$ cat src/rtl/instr_encoder_loader.sv
// instr_encoder_loader
//   Accepts decoded MIPS instruction fields over a valid/ready handshake, packs them into
//   32-bit R/I/J words and writes them sequentially into instruction memory starting at
//   BASE_ADDR. One word every two cycles; the word is written the cycle after accept.
//
// Parameters
//   ADDR_W     instruction memory word-address width
//   BASE_ADDR  first word address written after start
//   DEPTH      maximum words per load session (<= 2**ADDR_W)
//
// Ports
//   clk, rst_n            clock (rising edge), asynchronous active-low reset
//   start                 opens a load session (only honoured in IDLE)
//   in_valid / in_ready   field bundle handshake; in_ready is high only in LOAD
//   in_last               final instruction of the session
//   in_op .. in_target    decoded instruction fields
//   imem_we/addr/wdata    instruction memory write port
//   busy                  high in LOAD or WRITE
//   done                  one-cycle pulse at end of session
//   count                 words written this session
//   err_overflow          sticky until next start: DEPTH reached without in_last
//   err_bad_op            sticky until next start: unsupported opcode seen
//
// Build option
//   INSTR_ENCODER_OPCHECK_EN  when defined, unsupported opcodes are written as NOP and
//                             flagged on err_bad_op; otherwise err_bad_op is tied 0.

module instr_encoder_loader #(
    parameter int unsigned ADDR_W    = 8,
    parameter int unsigned BASE_ADDR = 0,
    parameter int unsigned DEPTH     = 256
) (
    input  logic              clk,
    input  logic              rst_n,
    input  logic              start,
    input  logic              in_valid,
    output logic              in_ready,
    input  logic              in_last,
    input  logic [5:0]        in_op,
    input  logic [5:0]        in_func,
    input  logic [4:0]        in_rs,
    input  logic [4:0]        in_rt,
    input  logic [4:0]        in_rd,
    input  logic [4:0]        in_shamt,
    input  logic [15:0]       in_imm,
    input  logic [25:0]       in_target,
    output logic              imem_we,
    output logic [ADDR_W-1:0] imem_addr,
    output logic [31:0]       imem_wdata,
    output logic              busy,
    output logic              done,
    output logic [ADDR_W:0]   count,
    output logic              err_overflow,
    output logic              err_bad_op
);

    localparam int unsigned CntW = ADDR_W + 1;
    localparam logic [CntW-1:0]   DepthC = CntW'(DEPTH);
    localparam logic [ADDR_W-1:0] BaseC  = ADDR_W'(BASE_ADDR);

    localparam logic [1:0] StIdle  = 2'd0;
    localparam logic [1:0] StLoad  = 2'd1;
    localparam logic [1:0] StWrite = 2'd2;
    localparam logic [1:0] StDone  = 2'd3;

    logic [1:0]        state_q, state_d;
    logic [31:0]       wdata_q, wdata_d;
    logic              last_q, last_d;
    logic [ADDR_W-1:0] addr_q, addr_d;
    logic [CntW-1:0]   count_q, count_d;
    logic [CntW-1:0]   count_inc;
    logic              ovf_q, ovf_d;
    logic [31:0]       enc_word;
    logic              enc_bad;

    // Field packing by opcode class; fields outside the selected format are dropped.
    always_comb begin
        case (in_op)
            6'd0, 6'd11: enc_word = {in_op, in_rs, in_rt, in_rd, in_shamt, in_func};
            6'd2, 6'd3:  enc_word = {in_op, in_target};
            default:     enc_word = {in_op, in_rs, in_rt, in_imm};
        endcase
        enc_bad = 1'b0;
`ifdef INSTR_ENCODER_OPCHECK_EN
        if (!(in_op inside {6'd0, 6'd1, 6'd2, 6'd3, [6'd8:6'd15], 6'd35, 6'd36, 6'd41, 6'd43,
                            [6'd48:6'd54]})) begin
            enc_bad  = 1'b1;
            enc_word = 32'h0000_0000;
        end
`endif
    end

    assign count_inc = count_q + 1'b1;

`ifdef INSTR_ENCODER_OPCHECK_EN
    logic bad_q, bad_d;
`endif

    always_comb begin
        state_d = state_q;
        wdata_d = wdata_q;
        last_d  = last_q;
        addr_d  = addr_q;
        count_d = count_q;
        ovf_d   = ovf_q;
`ifdef INSTR_ENCODER_OPCHECK_EN
        bad_d   = bad_q;
`endif
        case (state_q)
            StIdle: begin
                if (start) begin
                    count_d = '0;
                    ovf_d   = 1'b0;
                    addr_d  = BaseC;
`ifdef INSTR_ENCODER_OPCHECK_EN
                    bad_d   = 1'b0;
`endif
                    state_d = StLoad;
                end
            end
            StLoad: begin
                if (in_valid) begin
                    wdata_d = enc_word;
                    last_d  = in_last;
`ifdef INSTR_ENCODER_OPCHECK_EN
                    bad_d   = bad_q | enc_bad;
`endif
                    state_d = StWrite;
                end
            end
            StWrite: begin
                count_d = count_inc;
                addr_d  = addr_q + 1'b1;  // wraps modulo 2**ADDR_W
                if (last_q || (count_inc == DepthC)) begin
                    // A DEPTH-th word that also carries last is a clean finish.
                    if (!last_q) begin
                        ovf_d = 1'b1;
                    end
                    state_d = StDone;
                end else begin
                    state_d = StLoad;
                end
            end
            StDone: state_d = StIdle;
            default: state_d = StIdle;
        endcase
    end

    always_ff @(posedge clk or negedge rst_n) begin
        if (!rst_n) begin
            state_q <= StIdle;
            wdata_q <= 32'h0000_0000;
            last_q  <= 1'b0;
            addr_q  <= BaseC;
            count_q <= '0;
            ovf_q   <= 1'b0;
        end else begin
            state_q <= state_d;
            wdata_q <= wdata_d;
            last_q  <= last_d;
            addr_q  <= addr_d;
            count_q <= count_d;
            ovf_q   <= ovf_d;
        end
    end

`ifdef INSTR_ENCODER_OPCHECK_EN
    always_ff @(posedge clk or negedge rst_n) begin
        if (!rst_n) begin
            bad_q <= 1'b0;
        end else begin
            bad_q <= bad_d;
        end
    end
    assign err_bad_op = bad_q;
`else
    assign err_bad_op = 1'b0;
    logic unused_enc_bad;
    assign unused_enc_bad = enc_bad;
`endif

    // Outputs decode straight from the state register so reset drops imem_we at once.
    assign in_ready     = (state_q == StLoad);
    assign imem_we      = (state_q == StWrite);
    assign busy         = (state_q == StLoad) || (state_q == StWrite);
    assign done         = (state_q == StDone);
    assign imem_addr    = addr_q;
    assign imem_wdata   = wdata_q;
    assign count        = count_q;
    assign err_overflow = ovf_q;

endmodule

$ cat config.mk
export PLATFORM = asap7
export DESIGN_NAME = instr_encoder_loader
export DESIGN_NICKNAME = d
export VERILOG_FILES = /design/src/rtl/instr_encoder_loader.sv
export SDC_FILE = /design/constraint.sdc
export NUM_CORES = 1
export LEC_CHECK = 0
export ABC_AREA = 1
export BUFFER_PORTS_ARGS = -buffer_cell BUFx3_ASAP7_75t_R
export CAP_MARGIN = 20
export CORE_ASPECT_RATIO = 2
export CORE_UTILIZATION = 50
export CORNER = BC
export CTS_BUF_LIST = BUFx8_ASAP7_75t_R
export CTS_CLUSTER_SIZE = 20
export DETAILED_ROUTE_END_ITERATION = 8
export GPL_TIMING_DRIVEN = 0
export PLACE_DENSITY = 0.84
export SYNTH_ARGS = -nofsm -noshare
export SYNTH_HDL_FRONTEND = slang
export SYNTH_SLANG_ARGS = --single-unit
$ cat constraint.sdc
# times in ps, capacitances in fF
create_clock -name clk -period 300 [get_ports clk]
set_input_delay 45 -clock clk [delete_from_list [all_inputs] [get_ports clk]]
set_output_delay 45 -clock clk [all_outputs]
set_load 5 [all_outputs]
==> results.cfg, run 1 <==
[outcome]
status = completed

[global_route]
gr-total-overflow = 0
grt_pass1_vias = 3946
grt_start_max_net_pins = 54
grt_usage_pct = 9.93
grt_pass1_wl_um = 1830

[logic_synthesis]
synth_top_area_cell = DFFASRHQNx1
yosys.area_share.simple_pct = 27.0
yosysSeqAreaShare_pct = 40.4
yosys.area_share.adder_pct = 0
synth_seq_cells = 53
ys_top_cells_by_count = 92 x INVx1, 62 x NOR2x1, 53 x DFFASRHQNx1
synth_area_leaders = DFFASRHQNx1 40%, NOR2x1 11%, INVx1 8.1%, AOI21x1 6.8%, NAND3x1 6.1%
synth_comb_area_leader = simple AND/OR/NAND/NOR gates
yosysWarnings = 1
synth_compound_gate_area_share_pct = 19.6
synth_area_per_cell_um2 = 0.128
ys_async_sr_fraction_pct = 100
netlist_area_um2 = 49.7
synth_cells = 389
post-synth-top-count-cell = INVx1
netlist.area_leader.share_pct = 40.4
synth_xor_area_share_pct = 0.645
yosysUniqueCellTypes = 27
yosys_most_used_dff = DFFASRHQNx1

[detailed_routing]
wl_m3_um = 622
viasPerCell = 5.55
drt-initial-drc-count = 30
wirelength_um = 1120
m4_wirelength_um = 137
wl_m2_um = 293
drt_pass1_iterations = 3
num_vias = 3785
drc = 0
wl_per_cell_um = 1.64
ant_nets = 0

[critical_path]
crit_buf_inv = 3
critPathTopFamily = buffers and inverters
ff2ff_path_depth = 6
reg2reg_slack_ps = 110
path_max_fanout = 10
rr_endpoint = count[4]$_DFFE_PN0P_
worstPathArrival_ps = 209
worstReg2RegStart = state_q[0]$_DFFE_PN0P_
start_kind = flip-flop
slowest_delay_ps = 60
end_kind = output port
crit_type = flip-flop to output port
required_ps = 255
crit_slowest_cell = DFFASRHQNx1
worstPathCellList = INVx2 -> NOR2x2 -> BUFx2 -> OR2x2 -> BUFx3
startpoint = state_q[0]$_DFFE_PN0P_

[timing]
period_share_pct = 84.5
finalSetupTns_ps = 0
finalSetupViolCount = 0
period_needed_ps = 254
fmax_mhz = 3940
maxSlewViolCount = 0
rsz0062_at_grt = no
hold_viol = 0
slew_headroom_pct = 55.9
worst_slew_pin_slew_ps = 141
skew_ps = 1.92
hold_slack_ps = 16.2

[cts]
cts.repair.resized = 0
clockRootBuffer = BUFx8
cts-buffers-inserted = 5
htree_levels = 2
cts.sinks = 53
cts_tree = built
holdBufCountCts = 0
cts.path.max_buffers = 2
path_clk_slew_ps = 14
insertion_delay_ps = 38
post-cts-setup-buffer-count = 0

[power]
clkPwrFrac_pct = 12.8
power_frac_seq_pct = 30.6
ir_drop_mv = 4.01
combPwrFrac_pct = 56.6
p_int_w = 0.000785
p_sw_share_pct = 44.2
power_density_mw_per_mm2 = 20800
leakagePower_nw = 34.7
netSwitchingPower_w = 0.000622

[die]
die_w_um = 9.05
dieArea_um2 = 146
die_h_um = 16.1
initial_core_util_pct = 51.4
ioPinCount = 134
rows = 51
design.core.area_um2 = 96.7

[placed_design]
gp_congestion = 0.606
io_buffer_count = 131
hpwl_um = 961
dpl-instance-area_um2 = 66.4
dp.cells = 674

[layout]
drive_gt1_share_pct = 29.5
stdcell_count = 682
area_growth_pct = 36.0
final_util_pct = 69.9
final_nets = 658
fin_area_um2 = 67.6
n_antenna_cell = 0

[min_path]
hold_class = input pin to asynchronous set/reset pin

[run]
max-cap-violations = 0
[placed cells by master (no fill, tap or decap), types with 19 or more instances in the layout]
cell	n
NOR2x1	62
OAI21x1	22
TIEHIx1	53
BUFx3	139
DFFASRHQNx1	53
NAND2x1	30
INVx1	93
AOI21x1	29
NAND3x1	19
[logic make-up after synthesis]
family | after synthesis
AOI/OAI and AO/OA | 84
xor gates and xnor gates | 2
buffers and inverters | 114
DFF | 53
other | 2
and+or+nand+nor | 134
[state kept, by name, summed over array words and instances (netlist names)]
name          cells
err_overflow      1
last_q            1
state_q           2
count             9
imem_wdata       32
imem_addr         8
[worst max-delay path by stage]
stage	end	slack (ps)	cells after the start
6_report	busy	46	5
2_1_floorplan	busy	105	4
3_3_place_gp	busy	91	5
5_1_grt	busy	41	5
4_1_cts	busy	47	5
3_5_place_dp	busy	90	5
[power groups by stage]
| stage | logic (W) | registers (W) | clock network (W) |
|---|---|---|---|
| 3_5_place_dp | 0.000800 | 0.000436 | 0 |
| 4_1_cts | 0.000803 | 0.000431 | 0.000183 |
| 5_1_grt | 0.000831 | 0.000435 | 0.000188 |
| 2_1_floorplan | 0.000563 | 0.000430 | 0 |
| 3_3_place_gp | 0.000794 | 0.000435 | 0 |
| 6_report | 0.000797 | 0.000430 | 0.000180 |
[metrics by stage]
stage               total power (W)  worst slack [ps]
floorplan                  0.000993               105
global placement            0.00123              90.7
detailed placement          0.00124              89.8
CTS                         0.00142              47.4
global route                0.00145              41.1
finish                      0.00141              46.4
[per-layer routing]
layer,global-route usage (%),vias up,part of all wire (%)
M1,-,1522,-
M2,16.8,1958,26
M3,22.8,245,56
M4,4.56,60,12
M5,3.88,0,5.8
M6,0,0,0
M7,0,-,0
[final cells by class]
type                    instances  area (um^2)
fillers                       537         29.1
clock buffers                   6         1.05
clock inverters                 2        0.117
plain buffers                  18         1.76
well taps                     102         2.97
repair buffers                131         11.5
tie cells                      54         2.36
flip-flops and latches         53         20.1
multi-input cells             220         23.5
inverters                      96         4.29
(Power assumes the default switching activity.)
==> run 2, diff against run 1 <==
--- a/config.mk
+++ b/config.mk
@@ -9,7 +9,7 @@
 export BUFFER_PORTS_ARGS = -buffer_cell BUFx3_ASAP7_75t_R
 export CAP_MARGIN = 20
 export CORE_ASPECT_RATIO = 2
-export CORE_UTILIZATION = 50
+export CORE_UTILIZATION = 48
 export CORNER = BC
 export CTS_BUF_LIST = BUFx8_ASAP7_75t_R
 export CTS_CLUSTER_SIZE = 20
==> constraint.sdc (replaced) <==
# times in ps, capacitances in fF
create_clock -name clk -period 200 [get_ports clk]
set_input_delay 30 -clock clk [delete_from_list [all_inputs] [get_ports clk]]
set_output_delay 30 -clock clk [all_outputs]
set_load 5 [all_outputs]
==> run 2 against run 1 <==
Setup slack worse by 41 ps. Sequential power increased by 48%. Clock power increased by 54%. Via count rose by 0.85%. Critical path depth is 1 lower. Design area rose by 1.0%. Power grew 52%. First-iteration DRC count shrank 17%. Register-to-register slack worse by 100 ps. Final cell count grew 1.0%. Non-clock buffer count increased by 3. Die area up 3.4%. Critical endpoint unchanged. Highest routed layer unchanged.
==> results.cfg, run 2 (same netlist as run 1, synthesis figures left out) <==
[detailed_routing]
ant_nets = 0
drc = 0
num_vias = 3817
drt_pass1_iterations = 4
wl_per_cell_um = 1.53
drt-initial-drc-count = 25
wirelength_um = 1060
viasPerCell = 5.54

[critical_path]
end_kind = output port
crit_type = flip-flop to output port
worstPathCellList = INVx2 -> NOR2x2 -> OR2x2 -> BUFx3
slowest_delay_ps = 55
worstPathArrival_ps = 164
ff2ff_path_depth = 6
path_max_fanout = 10
crit_slowest_cell = DFFASRHQNx1
startpoint = state_q[1]$_DFFE_PN0P_
rr_endpoint = count[3]$_DFFE_PN0P_
reg2reg_slack_ps = 7
worstReg2RegStart = state_q[1]$_DFFE_PN0P_
endpoint = busy
required_ps = 170
start_kind = flip-flop

[placed_design]
io_buffer_count = 131
gp_congestion = 0.555
hpwl_um = 834
dp.cells = 678
dpl-instance-area_um2 = 66.5

[timing]
hold_viol = 0
rsz0062_at_grt = no
period_needed_ps = 194
finalSetupViolCount = 0
skew_ps = 2.21
period_share_pct = 97.1
slew_headroom_pct = 62.1
fmax_mhz = 5150
maxSlewViolCount = 0
worst_slew_pin_slew_ps = 121
finalSetupTns_ps = 0

[cts]
htree_levels = 2
clockRootBuffer = BUFx8
cts-buffers-inserted = 5
cts.path.max_buffers = 2
path_clk_slew_ps = 16
cts_tree = built
insertion_delay_ps = 39
cts.sinks = 53

[layout]
fin_area_um2 = 68.3
final_cell_mix = 143 x BUFx3, 91 x INVx1, 61 x NOR2x1, 53 x DFFASRHQNx1, 53 x TIEHIx1
final.fill_count = 565
final_nets = 661
final_util_pct = 66.9
stdcell_count = 689
area_growth_pct = 37.3
drive_gt1_share_pct = 30.4
n_antenna_cell = 0
largest_reg_flops = 32
layout_commonest_cell = BUFx3

[die]
die_w_um = 9.20
initial_core_util_pct = 48.7
die_h_um = 16.4
dieArea_um2 = 151
rows = 53
ioPinCount = 134
design.core.area_um2 = 102

[power]
ir_drop_mv = 9.20
power_density_mw_per_mm2 = 31200
leakagePower_nw = 35.0

[outcome]
status = completed

[min_path]
hold_class = input pin to flip-flop

[run]
max-cap-violations = 0

[global_route]
grt_pass1_wl_um = 1750
grt_start_max_net_pins = 54
grt_usage_pct = 8.91
grt_pass1_vias = 3913
gr-total-overflow = 0
run 2: power breakdown:
part,switching [W],internal (W)
Sequential,0.0000773,0.000561
Combinational,0.000726,0.000491
Clock,0.000151,0.000126
run 2: area by class of cell:
cell class	count	area (um^2)	share of cell area (%)
multi-input combinational	220	23.5	34.5
sequential	53	20.1	29.4
timing repair buffer	135	11.8	17.3
inverter	96	4.30	6.30
tap	106	3.09	4.53
tie	54	2.36	3.46
buffer	17	1.69	2.48
clock buffer	5	0.875	1.28
clock inverter	3	0.510	0.747
run 2: worst max-delay path, delay by kind of cell (launching register included):
| family | cells | cell delay, ps |
|---|---|---|
| buf+inv | 2 | 31 |
| flops | 1 | 55 |
| simple gates | 2 | 37 |
run 2: per-layer routing:
metal | part of all wire, % | global-route usage [%] | wire length, um | up-vias
M1 | - | - | - | 1528
M2 | 36 | 18.7 | 378 | 1981
M3 | 47 | 18.1 | 499 | 250
M4 | 12 | 4.09 | 126 | 58
M5 | 4.8 | 2.86 | 51 | 0
M6 | 0 | 0 | 0 | 0
M7 | 0 | 0 | 0 | -
run 2: worst min path at each step:
stage                                   startpoint                    endpoint  slack (ps)  depth (start not counted)
after global placement    err_overflow$_DFFE_PN0P_    err_overflow$_DFFE_PN0P_          39                          1
after global routing                      in_rs[2]  imem_wdata[23]$_DFFE_PN0P_           2                          3
final                                     in_rt[0]  imem_wdata[16]$_DFFE_PN0P_           3                          3
after CTS                                 in_rs[4]  imem_wdata[25]$_DFFE_PN0P_           2                          3
after floorplan                              rst_n        count[0]$_DFFE_PN0P_          13                          0
after detailed placement  err_overflow$_DFFE_PN0P_    err_overflow$_DFFE_PN0P_          40                          1
run 2: timing repair:
action / 4_1_cts / 5_1_grt
resized for setup: 2 / 0
hold buffers: 0 / 0
setup buffers: 3 / 1
setup endpoints to repair: 3 / 9
pin swaps: 1 / 0
run 2: through the flow:
stage	worst slack (ps)	power [W]	hold WS, ps
finish	5.76	0.00213	3.10
global route	1.40	0.00221	2.29
CTS	1.27	0.00214	2.47
detailed placement	3.72	0.00185	39.5
global placement	4.77	0.00184	38.6
floorplan	20.0	0.00149	13.1
